The PDK used here is ASAP7 with modified .lib files: the timing, capacitance and power values were changed, while the .lef, .gds and wire RC files are unchanged. All results below are for the modified .lib, and differ from what the original PDK gives.

## config.mk

```make
export PLATFORM = asap7
export DESIGN_NAME = izhikevich_array
export DESIGN_NICKNAME = d
export VERILOG_FILES = /design/src/rtl/izhikevich_array.sv
export SDC_FILE = /design/constraint.sdc
export NUM_CORES = 2
export LEC_CHECK = 0
export ABC_AREA = 1
export BUFFER_PORTS_ARGS = -buffer_cell BUFx2_ASAP7_75t_R
export CAP_MARGIN = 20
export CORE_MARGIN = 1.5
export CORE_UTILIZATION = 48
export CORNER = TC
export CTS_CLUSTER_SIZE = 20
export DETAILED_ROUTE_END_ITERATION = 8
export PLACE_DENSITY = 0.66
export SYNTH_ARGS = -nofsm -noshare
export SYNTH_HDL_FRONTEND = slang
export SYNTH_SLANG_ARGS = --single-unit
export TC_NLDM_LIB_FILES = /design/modified/asap7sc7p5t_AO_RVT_TT_nldm_211120.lib /design/modified/asap7sc7p5t_INVBUF_RVT_TT_nldm_220122.lib /design/modified/asap7sc7p5t_OA_RVT_TT_nldm_211120.lib /design/modified/asap7sc7p5t_SIMPLE_RVT_TT_nldm_211120.lib /design/modified/asap7sc7p5t_SEQ_RVT_TT_nldm_220123.lib
```

## constraint.sdc

```tcl
# times in ps, capacitances in fF
create_clock -name clk_i -period 2130 [get_ports clk_i]
set_clock_uncertainty 20 [all_clocks]
set_input_delay 213 -clock clk_i [delete_from_list [all_inputs] [get_ports clk_i]]
set_output_delay 213 -clock clk_i [all_outputs]
set_load 3 [all_outputs]
```

## src/rtl/izhikevich_array.sv

```systemverilog
// Time-multiplexed Izhikevich neuron engine: N neurons share one 3-stage saturating fixed-point update pipe.
// Latency: spike pulse 2 cycles after a current beat is accepted; done 3 cycles after the last beat.
// Backpressure: i_ready_o is high only in RUN; an i_valid_i bubble holds the neuron counter, the pipe never stalls.
module izhikevich_array #(
   parameter int N_NEURONS = 16,
   parameter int W         = 16,
   parameter int FRAC      = 8,
   parameter int IDX_W     = $clog2(N_NEURONS),
   parameter int V_TH      = 30 * 256,
   parameter int RST_V     = -65 * 256,
   parameter int RST_U     = -13 * 256
) (
   input  logic             clk_i,
   input  logic             rst_i,
   input  logic [W-1:0]     a_i,
   input  logic [W-1:0]     b_i,
   input  logic [W-1:0]     c_i,
   input  logic [W-1:0]     d_i,
   input  logic             step_start_i,
   input  logic             i_valid_i,
   input  logic [W-1:0]     i_data_i,
   output logic             i_ready_o,
   input  logic             st_we_i,
   input  logic [IDX_W-1:0] st_addr_i,
   input  logic [W-1:0]     st_v_i,
   input  logic [W-1:0]     st_u_i,
   output logic             spk_valid_o,
   output logic [IDX_W-1:0] spk_idx_o,
   output logic             busy_o,
   output logic             done_o
);

   // Internal arithmetic width: room for a full WxW product plus headroom for the sums.
   localparam int XW = 2 * W + 8;
   typedef logic signed [XW-1:0] wide_t;

   localparam wide_t K_QUAD  = wide_t'(10);                 // 0.04 ~= 10/256
   localparam wide_t K_LIN   = wide_t'(5);
   localparam wide_t K_OFS   = wide_t'(140) <<< FRAC;
   localparam wide_t V_TH_X  = wide_t'(V_TH);
   localparam wide_t SAT_MAX = (wide_t'(1) <<< (W - 1)) - wide_t'(1);
   localparam wide_t SAT_MIN = -(wide_t'(1) <<< (W - 1));
   localparam logic [IDX_W-1:0] LAST = IDX_W'(N_NEURONS - 1);

   typedef enum logic [1:0] {
      IDLE  = 2'd0,
      RUN   = 2'd1,
      DRAIN = 2'd2
   } state_t;

   // Clamp a wide intermediate into the signed W-bit range.
   function automatic logic signed [W-1:0] sat(input wide_t x);
      logic signed [W-1:0] r;
      if (x > SAT_MAX) begin
         r = SAT_MAX[W-1:0];
      end else if (x < SAT_MIN) begin
         r = SAT_MIN[W-1:0];
      end else begin
         r = x[W-1:0];
      end
      return r;
   endfunction

   state_t state_q, state_d;
   logic [IDX_W-1:0] k_q, k_d;

   logic signed [W-1:0] v_q [N_NEURONS];
   logic signed [W-1:0] u_q [N_NEURONS];

   logic signed [W-1:0] a_q, b_q, c_q, d_q;

   logic accept;
   logic host_we;

   // Stage 1 registers: operands read from the state file
   logic             s1_vld_q;
   logic [IDX_W-1:0] s1_idx_q;
   logic signed [W-1:0] s1_v_q, s1_u_q, s1_i_q;

   // Stage 2 registers: products ready for the final update
   logic             s2_vld_q;
   logic [IDX_W-1:0] s2_idx_q;
   logic signed [W-1:0] s2_v_q, s2_u_q, s2_i_q;
   wide_t            s2_quad_q, s2_bv_q;

   wide_t s1_v_x, s1_vv, s1_quad, s1_bv;
   wide_t v2x, u2x, dv, vn, du, un, ud;
   logic  spike;
   logic signed [W-1:0] v_wb, u_wb;

   assign accept  = i_ready_o & i_valid_i;
   assign host_we = st_we_i & (state_q == IDLE);

   // FSM state and neuron issue counter registers.
   always_ff @(posedge clk_i or posedge rst_i) begin
      if (rst_i) begin
         state_q <= IDLE;
         k_q     <= '0;
      end else begin
         state_q <= state_d;
         k_q     <= k_d;
      end
   end

   // FSM next-state, counter advance and control outputs.
   always_comb begin
      state_d   = state_q;
      k_d       = k_q;
      busy_o    = 1'b0;
      done_o    = 1'b0;
      i_ready_o = 1'b0;
      case (state_q)
         IDLE: begin
            if (step_start_i) begin
               state_d = RUN;
               k_d     = '0;
            end
         end
         RUN: begin
            busy_o    = 1'b1;
            i_ready_o = 1'b1;
            if (i_valid_i) begin
               if (k_q == LAST) begin
                  state_d = DRAIN;
                  k_d     = '0;
               end else begin
                  k_d = k_q + IDX_W'(1);
               end
            end
         end
         DRAIN: begin
            busy_o = 1'b1;
            if (!s1_vld_q && !s2_vld_q) begin
               done_o  = 1'b1;
               state_d = IDLE;
            end
         end
         default: state_d = IDLE;
      endcase
   end

   // Model parameters are frozen for the whole step at the accepted step_start.
   always_ff @(posedge clk_i or posedge rst_i) begin
      if (rst_i) begin
         a_q <= '0;
         b_q <= '0;
         c_q <= '0;
         d_q <= '0;
      end else if ((state_q == IDLE) && step_start_i) begin
         a_q <= $signed(a_i);
         b_q <= $signed(b_i);
         c_q <= $signed(c_i);
         d_q <= $signed(d_i);
      end
   end

   // State file: host writes only while idle, pipe write-back only while busy, so they never collide.
   always_ff @(posedge clk_i or posedge rst_i) begin
      if (rst_i) begin
         for (int n = 0; n < N_NEURONS; n++) begin
            v_q[n] <= W'(RST_V);
            u_q[n] <= W'(RST_U);
         end
      end else if (host_we) begin
         v_q[st_addr_i] <= $signed(st_v_i);
         u_q[st_addr_i] <= $signed(st_u_i);
      end else if (s2_vld_q) begin
         v_q[s2_idx_q] <= v_wb;
         u_q[s2_idx_q] <= u_wb;
      end
   end

   // S0: read v,u of the issued neuron together with its input current.
   always_ff @(posedge clk_i or posedge rst_i) begin
      if (rst_i) begin
         s1_vld_q <= 1'b0;
         s1_idx_q <= '0;
         s1_v_q   <= '0;
         s1_u_q   <= '0;
         s1_i_q   <= '0;
      end else begin
         s1_vld_q <= accept;
         if (accept) begin
            s1_idx_q <= k_q;
            s1_v_q   <= v_q[k_q];
            s1_u_q   <= u_q[k_q];
            s1_i_q   <= $signed(i_data_i);
         end
      end
   end

   // S1 products: 0.04*v^2 and b*v, each rescaled by truncating FRAC bits.
   assign s1_v_x  = wide_t'(s1_v_q);
   assign s1_vv   = (s1_v_x * s1_v_x) >>> FRAC;
   assign s1_quad = (s1_vv * K_QUAD) >>> FRAC;
   assign s1_bv   = (wide_t'(b_q) * s1_v_x) >>> FRAC;

   // S1 -> S2 pipeline register.
   always_ff @(posedge clk_i or posedge rst_i) begin
      if (rst_i) begin
         s2_vld_q  <= 1'b0;
         s2_idx_q  <= '0;
         s2_v_q    <= '0;
         s2_u_q    <= '0;
         s2_i_q    <= '0;
         s2_quad_q <= '0;
         s2_bv_q   <= '0;
      end else begin
         s2_vld_q <= s1_vld_q;
         if (s1_vld_q) begin
            s2_idx_q  <= s1_idx_q;
            s2_v_q    <= s1_v_q;
            s2_u_q    <= s1_u_q;
            s2_i_q    <= s1_i_q;
            s2_quad_q <= s1_quad;
            s2_bv_q   <= s1_bv;
         end
      end
   end

   // S2: Euler update; threshold uses the unsaturated vn so large overshoots still spike.
   assign v2x   = wide_t'(s2_v_q);
   assign u2x   = wide_t'(s2_u_q);
   assign dv    = s2_quad_q + (K_LIN * v2x) + K_OFS - u2x + wide_t'(s2_i_q);
   assign vn    = v2x + dv;
   assign du    = (wide_t'(a_q) * (s2_bv_q - u2x)) >>> FRAC;
   assign un    = u2x + du;
   assign ud    = u2x + wide_t'(d_q);
   assign spike = s2_vld_q & (vn >= V_TH_X);
   assign v_wb  = spike ? c_q : sat(vn);
   assign u_wb  = spike ? sat(ud) : sat(un);

   assign spk_valid_o = spike;
   assign spk_idx_o   = spike ? s2_idx_q : '0;

endmodule

```

## asap7_excerpts/config.mk

```make
# From asap7/config.mk (excerpt)
# The design's config.mk overrides what is set with ?=.
export DONT_USE_CELLS          = *x1p*_ASAP7* *xp*_ASAP7*
export DONT_USE_CELLS          += SDF* ICG*
export MIN_ROUTING_LAYER       ?= M2
export MIN_CLK_ROUTING_LAYER   ?= M4
export MAX_ROUTING_LAYER       ?= M7
```

## asap7_excerpts/tech.lef

```lef
# From asap7/lef/asap7_tech_1x_201209.lef (excerpt)
LAYER M1
  TYPE ROUTING ;
  DIRECTION VERTICAL ;
  PITCH 0.036 ;
  WIDTH 0.018 ;
END M1
LAYER M2
  TYPE ROUTING ;
  DIRECTION HORIZONTAL ;
  WIDTH 0.018 ;
  PITCH 0.045 0.036 ;
END M2
LAYER M3
  TYPE ROUTING ;
  DIRECTION VERTICAL ;
  PITCH 0.036 ;
  WIDTH 0.018 ;
END M3
LAYER M4
  TYPE ROUTING ;
  DIRECTION HORIZONTAL ;
  PITCH 0.048 ;
  WIDTH 0.024 ;
END M4
LAYER M5
  TYPE ROUTING ;
  DIRECTION VERTICAL ;
  PITCH 0.048 ;
  WIDTH 0.024 ;
END M5
LAYER M6
  TYPE ROUTING ;
  DIRECTION HORIZONTAL ;
  PITCH 0.064 ;
  WIDTH 0.032 ;
END M6
LAYER M7
  TYPE ROUTING ;
  DIRECTION VERTICAL ;
  PITCH 0.064 ;
  WIDTH 0.032 ;
  TYPE ROUTING ;
  DIRECTION VERTICAL ;
END M7
# From asap7/lef/asap7sc7p5t_28_R_1x_220121a.lef (excerpt)
SITE asap7sc7p5t
  CLASS CORE ;
  SIZE 0.054 BY 0.270 ;
END asap7sc7p5t
```

## asap7_excerpts/setRC.tcl

```tcl
# From asap7/setRC.tcl (excerpt)
# Resistance in kohm and capacitance in fF, per um of wire. Final timing uses extracted values instead.
set_layer_rc -layer M2 -resistance 4.62311E-02 -capacitance 1.84542E-01
set_layer_rc -layer M3 -resistance 3.63251E-02 -capacitance 1.53955E-01
set_layer_rc -layer M4 -resistance 2.03083E-02 -capacitance 1.89434E-01
set_layer_rc -layer M5 -resistance 1.93005E-02 -capacitance 1.71593E-01
set_layer_rc -layer M6 -resistance 1.18619E-02 -capacitance 1.76146E-01
set_layer_rc -layer M7 -resistance 1.25311E-02 -capacitance 1.47030E-01
set_wire_rc -signal -resistance 3.23151E-02 -capacitance 1.73323E-01
set_wire_rc -clock -resistance 5.13971E-02 -capacitance 1.44549E-01
```

## asap7_excerpts/modified/cells.lib

```liberty
/* Modified .lib (not the original ASAP7 values) */
/* An excerpt, not the whole library; the values are the modified ones that the flow read. Cells:
   for some kinds of gate, the type with the most total area after synthesis. Some cells of the
   worst setup path after layout are included. Some of that path's arcs have their delay table, with
   only the index points near the path's slews and loads. Of an arc's conditions, only those that
   set its delay on the path are kept. Further tables are examples, with their first few index
   points only. Units and nominal conditions, the same in each file, are given once. Other cells,
   attributes and tables are omitted. */
/* /design/modified/asap7sc7p5t_AO_RVT_TT_nldm_211120.lib (modified) */
library (asap7sc7p5t_AO_RVT_TT_nldm_211120) {
  delay_model : table_lookup;
  capacitive_load_unit (1,ff);
  leakage_power_unit : "1pW";
  time_unit : "1ps";
  voltage_unit : "1V";
  nom_voltage : 0.7;
  lu_table_template (delay_template_7x7_x1) {
    variable_1 : input_net_transition;
    variable_2 : total_output_net_capacitance;
  }
  power_lut_template (power_template_7x7_x1) {
    variable_1 : input_transition_time;
    variable_2 : total_output_net_capacitance;
  }
  cell (AO21x1_ASAP7_75t_R) {
    area : 0.08748;
    leakage_power () {
      value : 103.133;
    }
    pin (Y) {
      direction : output;
      function : "(A1 * A2) + (B)";
      internal_power () {
        related_pin : "B";
        when : "(!A1 * !A2)";
        rise_power (power_template_7x7_x1) {
          index_1 ("5, 10");
          index_2 ("0.72, 1.44, 2.88");
          values ( \
            "0.0909648, 0.0946134, 0.0976005", \
            "0.0872208, 0.0906633, 0.0937602" \
          );
        }
      }
    }
    pin (A1) {
      direction : input;
      capacitance : 0.567145;
    }
    pin (A2) {
      direction : input;
      capacitance : 0.58142;
    }
    pin (B) {
      direction : input;
      capacitance : 0.582152;
    }
  }
  cell (AO221x1_ASAP7_75t_R) {
    area : 0.1458;
    pin (Y) {
      direction : output;
      function : "(A1 * A2) + (B1 * B2) + (C)";
      timing () {
        related_pin : "B2";
        timing_sense : positive_unate;
        timing_type : combinational;
        when : "(A1 * !A2 * B1 * !C)";
        cell_rise (delay_template_7x7_x1) {
          index_1 ("10, 20");
          index_2 ("0.72, 1.44, 2.88");
          values ( \
            "15.38, 17.777, 21.9107", \
            "16.7971, 19.1845, 23.3267" \
          );
        }
      }
    }
    pin (A1) {
      direction : input;
      capacitance : 0.481348;
    }
    pin (A2) {
      direction : input;
      capacitance : 0.446358;
    }
    pin (B1) {
      direction : input;
      capacitance : 0.528193;
    }
    pin (B2) {
      direction : input;
      capacitance : 0.494653;
    }
    pin (C) {
      direction : input;
      capacitance : 0.491291;
    }
  }
}
/* /design/modified/asap7sc7p5t_INVBUF_RVT_TT_nldm_220122.lib (modified) */
library (asap7sc7p5t_INVBUF_RVT_TT_nldm_211120) {
  lu_table_template (delay_template_7x7_x1) {
    variable_1 : input_net_transition;
    variable_2 : total_output_net_capacitance;
  }
  cell (BUFx2_ASAP7_75t_R) {
    area : 0.0729;
    leakage_power () {
      value : 95.4982;
    }
    pin (Y) {
      direction : output;
      function : "A";
      timing () {
        related_pin : "A";
        timing_sense : positive_unate;
        timing_type : combinational;
        cell_rise (delay_template_7x7_x1) {
          index_1 ("5, 10");
          index_2 ("1.44, 2.88, 5.76");
          values ( \
            "15.0824, 18.0353, 23.3565", \
            "16.6656, 19.5565, 24.9752" \
          );
        }
      }
    }
    pin (A) {
      direction : input;
      capacitance : 0.619764;
    }
  }
  cell (INVx1_ASAP7_75t_R) {
    area : 0.04374;
    leakage_power () {
      value : 42.9734;
    }
    pin (Y) {
      direction : output;
      function : "!A";
      timing () {
        related_pin : "A";
        timing_sense : negative_unate;
        timing_type : combinational;
        cell_fall (delay_template_7x7_x1) {
          index_1 ("40, 80");
          index_2 ("2.88, 5.76, 11.52");
          values ( \
            "12.7833, 18.2255, 27.9006", \
            "17.2622, 24.5141, 35.3788" \
          );
        }
      }
    }
    pin (A) {
      direction : input;
      capacitance : 0.533138;
    }
  }
}
/* /design/modified/asap7sc7p5t_OA_RVT_TT_nldm_211120.lib (modified) */
library (asap7sc7p5t_OA_RVT_TT_nldm_211120) {
  lu_table_template (delay_template_7x7_x1) {
    variable_1 : input_net_transition;
    variable_2 : total_output_net_capacitance;
  }
  cell (OAI21x1_ASAP7_75t_R) {
    area : 0.11664;
    leakage_power () {
      value : 128.878;
    }
    pin (Y) {
      direction : output;
      function : "(!A1 * !A2) + (!B)";
      timing () {
        related_pin : "B";
        timing_sense : negative_unate;
        timing_type : combinational;
        when : "(!A1 * A2)";
        cell_rise (delay_template_7x7_x1) {
          index_1 ("5, 10");
          index_2 ("0.72, 1.44, 2.88");
          values ( \
            "2.94184, 3.69082, 5.1789", \
            "3.80126, 4.61268, 6.0706" \
          );
        }
      }
    }
    pin (A1) {
      direction : input;
      capacitance : 0.978912;
    }
    pin (A2) {
      direction : input;
      capacitance : 0.838197;
    }
    pin (B) {
      direction : input;
      capacitance : 1.10061;
    }
  }
}
/* /design/modified/asap7sc7p5t_SIMPLE_RVT_TT_nldm_211120.lib (modified) */
library (asap7sc7p5t_SIMPLE_RVT_TT_nldm_211120) {
  lu_table_template (delay_template_7x7_x1) {
    variable_1 : input_net_transition;
    variable_2 : total_output_net_capacitance;
  }
  power_lut_template (power_template_7x7_x1) {
    variable_1 : input_transition_time;
    variable_2 : total_output_net_capacitance;
  }
  cell (AND2x2_ASAP7_75t_R) {
    area : 0.08748;
    leakage_power () {
      value : 116.833;
    }
    pin (Y) {
      direction : output;
      function : "(A * B)";
    }
    pin (A) {
      direction : input;
      capacitance : 0.425327;
    }
    pin (B) {
      direction : input;
      capacitance : 0.463163;
    }
  }
  cell (AND3x1_ASAP7_75t_R) {
    area : 0.08748;
    pin (Y) {
      direction : output;
      function : "(A * B * C)";
      timing () {
        related_pin : "C";
        timing_sense : positive_unate;
        timing_type : combinational;
        cell_rise (delay_template_7x7_x1) {
          index_1 ("10, 20");
          index_2 ("1.44, 2.88, 5.76");
          values ( \
            "14.5739, 17.9337, 24.0771", \
            "15.4795, 18.8312, 24.9713" \
          );
        }
      }
    }
    pin (A) {
      direction : input;
      capacitance : 0.518984;
    }
    pin (B) {
      direction : input;
      capacitance : 0.486653;
    }
    pin (C) {
      direction : input;
      capacitance : 0.486015;
    }
  }
  cell (FAx1_ASAP7_75t_R) {
    area : 0.20412;
    leakage_power () {
      value : 123.07;
    }
    pin (CON) {
      direction : output;
      function : "(!A * !B) + (!A * !CI) + (!B * !CI)";
      timing () {
        related_pin : "A";
        timing_sense : negative_unate;
        timing_type : combinational;
        cell_rise (delay_template_7x7_x1) {
          index_1 ("5, 10");
          index_2 ("0.72, 1.44, 2.88");
          values ( \
            "10.4918, 13.5696, 19.6914", \
            "11.3658, 14.4729, 20.5872" \
          );
        }
      }
      internal_power () {
        related_pin : "CI";
        when : "(!A * B)";
        rise_power (power_template_7x7_x1) {
          index_1 ("5, 10");
          index_2 ("0.72, 1.44, 2.88");
          values ( \
            "0.257004, 0.258002, 0.258947", \
            "0.255186, 0.256065, 0.257227" \
          );
        }
      }
    }
    pin (SN) {
      direction : output;
      function : "(A * B * !CI) + (A * !B * CI) + (!A * B * CI) + (!A * !B * !CI)";
    }
    pin (A) {
      direction : input;
      capacitance : 1.51638;
    }
    pin (B) {
      direction : input;
      capacitance : 1.65727;
    }
    pin (CI) {
      direction : input;
      capacitance : 1.2404;
    }
  }
  cell (NAND2x1_ASAP7_75t_R) {
    area : 0.08748;
    leakage_power () {
      value : 83.0243;
    }
    pin (Y) {
      direction : output;
      function : "(!A) + (!B)";
      timing () {
        related_pin : "B";
        timing_sense : negative_unate;
        timing_type : combinational;
        cell_rise (delay_template_7x7_x1) {
          index_1 ("20, 40");
          index_2 ("0.72, 1.44, 2.88");
          values ( \
            "12.5099, 15.7731, 21.2924", \
            "16.7093, 21.1616, 28.093" \
          );
        }
      }
    }
    pin (A) {
      direction : input;
      capacitance : 0.831754;
    }
    pin (B) {
      direction : input;
      capacitance : 0.831878;
    }
  }
  cell (NOR2x1_ASAP7_75t_R) {
    area : 0.08748;
    leakage_power () {
      value : 73.8565;
    }
    pin (Y) {
      direction : output;
      function : "(!A * !B)";
      timing () {
        related_pin : "A";
        timing_sense : negative_unate;
        timing_type : combinational;
        cell_rise (delay_template_7x7_x1) {
          index_1 ("5, 10");
          index_2 ("0.72, 1.44");
          values ( \
            "7.78677, 10.1407", \
            "9.04829, 11.4208" \
          );
        }
      }
    }
    pin (A) {
      direction : input;
      capacitance : 1.13154;
    }
    pin (B) {
      direction : input;
      capacitance : 1.14941;
    }
  }
  cell (OR2x2_ASAP7_75t_R) {
    area : 0.08748;
    leakage_power () {
      value : 121.651;
    }
    pin (Y) {
      direction : output;
      function : "(A) + (B)";
    }
    pin (A) {
      direction : input;
      capacitance : 0.597926;
    }
    pin (B) {
      direction : input;
      capacitance : 0.614502;
    }
  }
  cell (OR4x1_ASAP7_75t_R) {
    area : 0.10206;
    pin (Y) {
      direction : output;
      function : "(A) + (B) + (C) + (D)";
      timing () {
        related_pin : "A";
        timing_sense : positive_unate;
        timing_type : combinational;
        cell_fall (delay_template_7x7_x1) {
          index_1 ("10, 20, 40");
          index_2 ("0.72, 1.44, 2.88");
          values ( \
            "23.7574, 26.7283, 31.554", \
            "25.4585, 28.4359, 33.2425", \
            "29.6433, 32.5996, 37.3686" \
          );
        }
      }
    }
    pin (A) {
      direction : input;
      capacitance : 0.703487;
    }
    pin (B) {
      direction : input;
      capacitance : 0.651189;
    }
    pin (C) {
      direction : input;
      capacitance : 0.646377;
    }
    pin (D) {
      direction : input;
      capacitance : 0.669334;
    }
  }
  cell (TIEHIx1_ASAP7_75t_R) {
    area : 0.04374;
    leakage_power () {
      value : 0.920675;
    }
    pin (H) {
      direction : output;
      function : "1";
    }
  }
  cell (XNOR2x2_ASAP7_75t_R) {
    area : 0.16038;
    pin (Y) {
      direction : output;
      function : "(A * B) + (!A * !B)";
      timing () {
        related_pin : "B";
        timing_sense : negative_unate;
        timing_type : combinational;
        when : "!A";
        cell_fall (delay_template_7x7_x1) {
          index_1 ("5, 10, 20");
          index_2 ("1.44, 2.88");
          values ( \
            "18.7712, 20.7811", \
            "19.5872, 21.5785", \
            "21.031, 23.0357" \
          );
        }
      }
    }
    pin (A) {
      direction : input;
      capacitance : 0.933749;
    }
    pin (B) {
      direction : input;
      capacitance : 0.902734;
    }
  }
  cell (XOR2x2_ASAP7_75t_R) {
    area : 0.16038;
    leakage_power () {
      value : 222.544;
    }
    pin (Y) {
      direction : output;
      function : "(A * !B) + (!A * B)";
    }
    pin (A) {
      direction : input;
      capacitance : 0.884004;
    }
    pin (B) {
      direction : input;
      capacitance : 0.93315;
    }
  }
}
/* /design/modified/asap7sc7p5t_SEQ_RVT_TT_nldm_220123.lib (modified) */
library (asap7sc7p5t_SEQ_RVT_TT_nldm_220123) {
  lu_table_template (delay_template_7x7) {
    variable_1 : input_net_transition;
    variable_2 : total_output_net_capacitance;
  }
  power_lut_template (passive_power_template_7x1) {
    variable_1 : input_transition_time;
  }
  cell (DFFASRHQNx1_ASAP7_75t_R) {
    area : 0.37908;
    leakage_power () {
      value : 225.073;
    }
    pin (QN) {
      direction : output;
      function : "IQN";
      timing () {
        related_pin : "CLK";
        timing_sense : non_unate;
        timing_type : rising_edge;
        cell_rise (delay_template_7x7) {
          index_1 ("10, 20, 40");
          index_2 ("2.88, 5.76, 11.52");
          values ( \
            "55.3862, 67.0959, 87.2471", \
            "58.1779, 69.8835, 90.0517", \
            "62.8044, 74.5133, 94.6615" \
          );
        }
      }
    }
    pin (CLK) {
      direction : input;
      capacitance : 0.45827;
      internal_power () {
        when : "(!D * !RESETN * !SETN * !QN)";
        rise_power (passive_power_template_7x1) {
          index_1 ("5, 10");
          values ( \
            "0.325757, 0.322212" \
          );
        }
      }
    }
    pin (D) {
      direction : input;
      capacitance : 0.556062;
    }
    pin (RESETN) {
      direction : input;
      capacitance : 0.732392;
    }
    pin (SETN) {
      direction : input;
      capacitance : 1.06866;
    }
    ff (IQN,IQNN) {
      clear : "!SETN";
      clocked_on : "CLK";
      next_state : "!D";
      preset : "!RESETN";
    }
  }
}
```

Results with the modified .lib:
* Use of the excerpt's cells after synthesis
** Instances and area
- DFFASRHQNx1 :: count 733, area 277.866 µm²
- FAx1 :: count 824, area 168.195 µm²
- AO21x1 :: count 1328, area 116.173 µm²
- INVx1 :: count 2601, area 113.768 µm²
- AND2x2 :: count 1079, area 94.391 µm²
- XOR2x2 :: count 449, area 72.011 µm²
- OAI21x1 :: count 548, area 63.919 µm²
- NAND2x1 :: count 595, area 52.051 µm²
- BUFx2 :: count 565, area 41.188 µm²
- NOR2x1 :: count 299, area 26.157 µm²
- AND3x1 :: count 274, area 23.970 µm²
- AO221x1 :: count 134, area 19.537 µm²
- XNOR2x2 :: count 112, area 17.963 µm²
- OR2x2 :: count 46, area 4.024 µm²
- OR4x1 :: count 1, area 0.102 µm²
- TIEHIx1 :: count 1, area 0.044 µm²
- types not in the excerpt (27) :: count 1019, area 119.498 µm²
- all cells :: count 10608, area 1210.854 µm²

* Cell delays on the worst setup path of the routed design
Loads are pin plus wire capacitance. Wire resistance can move a delay away from a plain table lookup.
** Launch
- Path type :: reg2reg
- Launch clock arrival :: 84.2 ps
** Arc by arc
- DFFASRHQNx1 :: arc CLK -> QN, edges rise -> rise, wire delay to the input 0.0 ps, input transition 14.3 ps, fanout 7, load 5.98 fF, arc delay 68.8 ps
- INVx1 :: arc A -> Y, edges rise -> fall, wire delay to the input 0.6 ps, input transition 55.4 ps, fanout 7, load 5.28 fF, arc delay 19.4 ps
- NAND2x1 :: arc B -> Y, edges fall -> rise, wire delay to the input 0.3 ps, input transition 25.1 ps, fanout 2, load 1.82 fF, arc delay 18.6 ps
- AOI21x1 :: arc A1 -> Y, edges rise -> fall, wire delay to the input 0.2 ps, input transition 25.4 ps, fanout 2, load 1.78 fF, arc delay 11.0 ps
- OR4x1 :: arc A -> Y, edges fall -> fall, wire delay to the input 0.2 ps, input transition 12.7 ps, fanout 3, load 2.57 fF, arc delay 30.9 ps
- NAND2x1 :: arc B -> Y, edges fall -> rise, wire delay to the input 0.2 ps, input transition 20.1 ps, fanout 1, load 0.70 fF, arc delay 12.4 ps
- AO21x1 :: arc A1 -> Y, edges rise -> rise, wire delay to the input 0.1 ps, input transition 12.4 ps, fanout 2, load 1.29 fF, arc delay 13.4 ps
- AO221x1 :: arc B2 -> Y, edges rise -> rise, wire delay to the input 0.1 ps, input transition 10.1 ps, fanout 1, load 0.53 fF, arc delay 14.8 ps
- OA21x2 :: arc B -> Y, edges rise -> rise, wire delay to the input 0.0 ps, input transition 8.6 ps, fanout 3, load 2.74 fF, arc delay 12.8 ps
- AO221x1 :: arc B2 -> Y, edges rise -> rise, wire delay to the input 0.3 ps, input transition 10.2 ps, fanout 3, load 2.35 fF, arc delay 20.4 ps
- AO21x1 :: arc A1 -> Y, edges rise -> rise, wire delay to the input 0.1 ps, input transition 17.7 ps, fanout 2, load 1.34 fF, arc delay 14.3 ps
- AO21x1 :: arc A1 -> Y, edges rise -> rise, wire delay to the input 0.2 ps, input transition 10.5 ps, fanout 1, load 0.56 fF, arc delay 11.1 ps
- (+28 left out)
- AND3x1 :: arc C -> Y, edges rise -> rise, wire delay to the input 0.2 ps, input transition 13.2 ps, fanout 3, load 2.82 fF, arc delay 17.9 ps
- AOI21x1 :: arc A2 -> Y, edges rise -> fall, wire delay to the input 0.2 ps, input transition 16.2 ps, fanout 1, load 0.58 fF, arc delay 6.2 ps
- AND2x2 :: arc B -> Y, edges fall -> fall, wire delay to the input 0.0 ps, input transition 9.0 ps, fanout 1, load 1.23 fF, arc delay 10.3 ps
- OAI21x1 :: arc B -> Y, edges fall -> rise, wire delay to the input 0.1 ps, input transition 4.9 ps, fanout 2, load 1.78 fF, arc delay 4.0 ps
- AO21x1 :: arc A1 -> Y, edges rise -> rise, wire delay to the input 0.1 ps, input transition 11.7 ps, fanout 3, load 2.60 fF, arc delay 16.8 ps
- XNOR2x2 :: arc B -> Y, edges rise -> fall, wire delay to the input 0.3 ps, input transition 17.6 ps, fanout 1, load 0.45 fF, arc delay 19.3 ps
- AND2x2 :: arc A -> Y, edges fall -> fall, wire delay to the input 0.0 ps, input transition 4.7 ps, fanout 1, load 0.67 fF, arc delay 9.5 ps
- AND3x1 :: arc B -> Y, edges fall -> fall, wire delay to the input 0.1 ps, input transition 3.9 ps, fanout 1, load 2.06 fF, arc delay 9.6 ps
- OAI21x1 :: arc A2 -> Y, edges fall -> rise, wire delay to the input 0.6 ps, input transition 9.6 ps, fanout 16, load 27.90 fF, arc delay 45.9 ps
- OAI21x1 :: arc A1 -> Y, edges rise -> fall, wire delay to the input 21.7 ps, input transition 150.4 ps, fanout 16, load 17.06 fF, arc delay 40.7 ps
- OAI21x1 :: arc A2 -> Y, edges fall -> rise, wire delay to the input 6.3 ps, input transition 70.3 ps, fanout 1, load 1.03 fF, arc delay 11.7 ps
- AND2x4 :: arc B -> Y, edges rise -> rise, wire delay to the input 0.1 ps, input transition 18.5 ps, fanout 1, load 0.62 fF, arc delay 10.5 ps
** End of the path
- Arrival time :: 1082.8 ps
- Required time :: 2182.7 ps
- Slack :: 1100.0 ps

Results with the modified .lib:
==> impl_metrics.env <==
export IMPL_cts_tree="built"
export IMPL_rows=185
export IMPL_clock_sinks=733
export IMPL_drt_iter0_drc=2156
export IMPL_setup_tns_final_ps=0
export IMPL_startpoint_type="flip-flop"
export IMPL_crit_type="flip-flop to flip-flop"
export IMPL_outcome="finished with violations"
export IMPL_fillCellCount=13200
export IMPL_numCtsBuffers=45
export IMPL_placed_area_sq_mm=0.00123
export IMPL_violations="slew limit"
export IMPL_synth_distinct_cells=43
export IMPL_drt_wl_total_microns=34600
export IMPL_crit_path_max_incr_delay_ps=69
export IMPL_synth_seq_area_share_pct=22.9
export IMPL_antenna_cells=0
export IMPL_synth_seq_cells=733
export IMPL_drt_first_pass_iters=7
export IMPL_reg2reg_depth=50
export IMPL_async_flop_share_pct=100
export IMPL_hold_buffers=0
export IMPL_synth_area_top_cells="DFFASRHQNx1 (23%), FAx1 (14%), AO21x1 (9.6%)"
export IMPL_io_pins=129
export IMPL_die_area_sq_mm=0.00283
export IMPL_cp_max_fo=17
export IMPL_slew_violations=7
export IMPL_clockBufferDepth=3
export IMPL_die_h_microns=53.2
export IMPL_hold_class="flip-flop to flip-flop"
export IMPL_grt_max_degree=162
export IMPL_finalNetCount=11900
export IMPL_rsz0062_at_grt="false"
export IMPL_required_ps=2183
export IMPL_final_area_sq_mm=0.00126
export IMPL_synth_cells=10600
export IMPL_grt_overflow_total=0
export IMPL_grt_pass1_wl_microns=50500
export IMPL_via_count=91400
export IMPL_hold_slack_ps=24.5
export IMPL_whs_path_depth=2
export IMPL_hp_start="s1_i_q[10]$_DFFE_PP0P_"
export IMPL_cts_post_setup_buffers_inserted=0
export IMPL_post_synth_top_count_cell="INVx1"
export IMPL_syn_area_sq_mm=0.00121
export IMPL_worstMarginPinSlew_ps=324
export IMPL_start_util_pct=48.3
export IMPL_track_usage_pct=14.4
export IMPL_cts_resized=0
export IMPL_syn_to_final_growth_pct=3.74
export IMPL_vias_per_cell=7.91
export IMPL_wl_m3_microns=17200
export IMPL_slew_headroom_pct=-1.32
export IMPL_port_buffers=128
export IMPL_wl_per_cell_microns=3.00
export IMPL_core_area_sq_mm=0.00251
export IMPL_final_seq_area_sq_um=278
export IMPL_cp_end_kind="flip-flop"
export IMPL_arrival_ps=1083
export IMPL_postLayoutCoreUtil_pct=50.1
export IMPL_final_min_clock_period_ps=1030
export IMPL_root_buffer="BUFx16f"
export IMPL_gp_congestion=0.621
export IMPL_synth_top_area_cell="DFFASRHQNx1"
export IMPL_finalCritPeriodShare_pct=48.4
export IMPL_yosys_warnings=1
export IMPL_multiInputGateArea_sq_um=774
export IMPL_synth_area_per_cell_sq_um=0.114
export IMPL_ys_top_cells_by_count="INVx1 (2,601), AO21x1 (1,328), AND2x2 (1,079)"
export IMPL_synth_top_area_share_pct=22.9
export IMPL_maxClockFrequency_mhz=971
export IMPL_hold_viol_final=0
export IMPL_drt_m2_wl_microns=10600
export IMPL_r2r_end="u_q[38]$_DFFE_PP0P_"
export IMPL_setup_viol=0
export IMPL_drt_antenna_violating_nets=0
export IMPL_synth_flop_cell="DFFASRHQNx1"
export IMPL_dp_hpwl_microns=24100
export IMPL_clock_latency_ps=95
export IMPL_m4WireLength_microns=5930
export IMPL_min_delay_worst_endpoint="s2_i_q[10]$_DFFE_PP0P_"
export IMPL_drive_gt1_share_pct=23.6
export IMPL_grt_pass1_vias=82300
export IMPL_fp_dieW_microns=53.2
export IMPL_r2r_start="s2_u_q[0]$_DFFE_PP0P_"
export IMPL_worst_r2r_setup_slack_ps=1100
export IMPL_htree_levels=2
export IMPL_drcViolationCount=0
export IMPL_critical_path_slowest_cell="DFFASRHQNx1"
export IMPL_cap_violations=0
export IMPL_path_clk_slew_ps=15
[metal layers]
| metal | global-route usage, % | part of all wire, % | up-vias |
|---|---|---|---|
| M1 | - | - | 30800 |
| M2 | 32.3 | 31 | 51600 |
| M3 | 30.0 | 50 | 8356 |
| M4 | 5.54 | 17 | 700 |
| M5 | 2.17 | 2.5 | 47 |
| M6 | 0.0498 | 0.21 | 2 |
| M7 | 0 | 0.0029 | - |
[final cells by class]
class / instances / share of cell area (%)
Timing Repair Buffer: 194 / 1.49
Clock buffer: 52 / 1.61
Inverter: 2610 / 9.11
Clock inverter: 12 / 0.217
Tap cell: 557 / 1.29
Tie cell: 733 / 2.55
Sequential cell: 733 / 22.1
Multi-Input combinational cell: 6675 / 61.6
[worst max-delay path: cells and delay by family, from the launching register on]
kind | cells | cell delay, ps
AO/OA/AOI/OAI | 19 | 310
XOR/XNOR | 5 | 101
adder cells (fa/ha/maj) | 7 | 185
buffers and inverters | 5 | 74
flip-flops | 1 | 69
AND/OR/NAND/NOR | 14 | 219
[cell usage in the layout (no fill, tap or decap), types with 7 or more instances in the layout]
master       count
AND2x2        1079
AND2x4         102
AND3x1         274
AO21x1        1328
AO221x1        134
AO22x1          23
AO32x1          51
AOI21x1        145
AOI221x1        24
BUFx16f          8
BUFx2          128
BUFx24          44
BUFx3           44
BUFx6f          12
DFFASRHQNx1    733
FAx1           824
INVx1         2601
INVx2           12
MAJx2           24
NAND2x1        595
NOR2x1         299
OA211x2         87
OA21x2         418
OAI21x1        548
OAI22x1         28
OR2x2           46
OR3x1           46
TIEHIx1        733
XNOR2x2        112
XOR2x1           7
XOR2x2         449
[logic make-up (layout without fill, tap and decap cells)]
| family | after synthesis | in the layout | synth area share [%] |
|---|---|---|---|
| other cells | 1 | 733 | 0.00361 |
| flops | 733 | 733 | 22.9 |
| xor+xnor | 569 | 569 | 7.55 |
| simple gates | 2457 | 2457 | 18.3 |
| fa+ha+maj | 848 | 848 | 14.2 |
| compound gates | 2801 | 2801 | 23.9 |
| buf+inv | 3199 | 2868 | 13.1 |
[metrics by stage]
step | worst slack (ps) | cells
after floorplan | 348 | 11300
after global placement | 1132 | 11500
after detailed placement | 1117 | 11500
after CTS | 1112 | 11600
after global routing | 1067 | 11600
final | 1100 | 11600
[flip-flops by register name, summed over array words and instances, names as in the netlist, 21 cells and up]
signal     cells
s2_quad_q     21
u_q          256
v_q          256
s2_bv_q       24
[worst max-delay path by stage]
stage	from	slack, ps	endpoint
2_1_floorplan	rst_i	348	u_q[104]$_DFFE_PP1P_
3_3_place_gp	s2_u_q[0]$_DFFE_PP0P_	1132	u_q[21]$_DFFE_PP0P_
3_5_place_dp	s2_u_q[0]$_DFFE_PP0P_	1117	u_q[21]$_DFFE_PP0P_
4_1_cts	s2_u_q[0]$_DFFE_PP0P_	1112	u_q[209]$_DFFE_PP0P_
5_1_grt	s2_u_q[0]$_DFFE_PP0P_	1067	u_q[85]$_DFFE_PP0P_
6_report	s2_u_q[0]$_DFFE_PP0P_	1100	u_q[38]$_DFFE_PP0P_
Power is not shown: default switching activity piles up to over one toggle a cycle in this logic, so the estimate is an artifact.
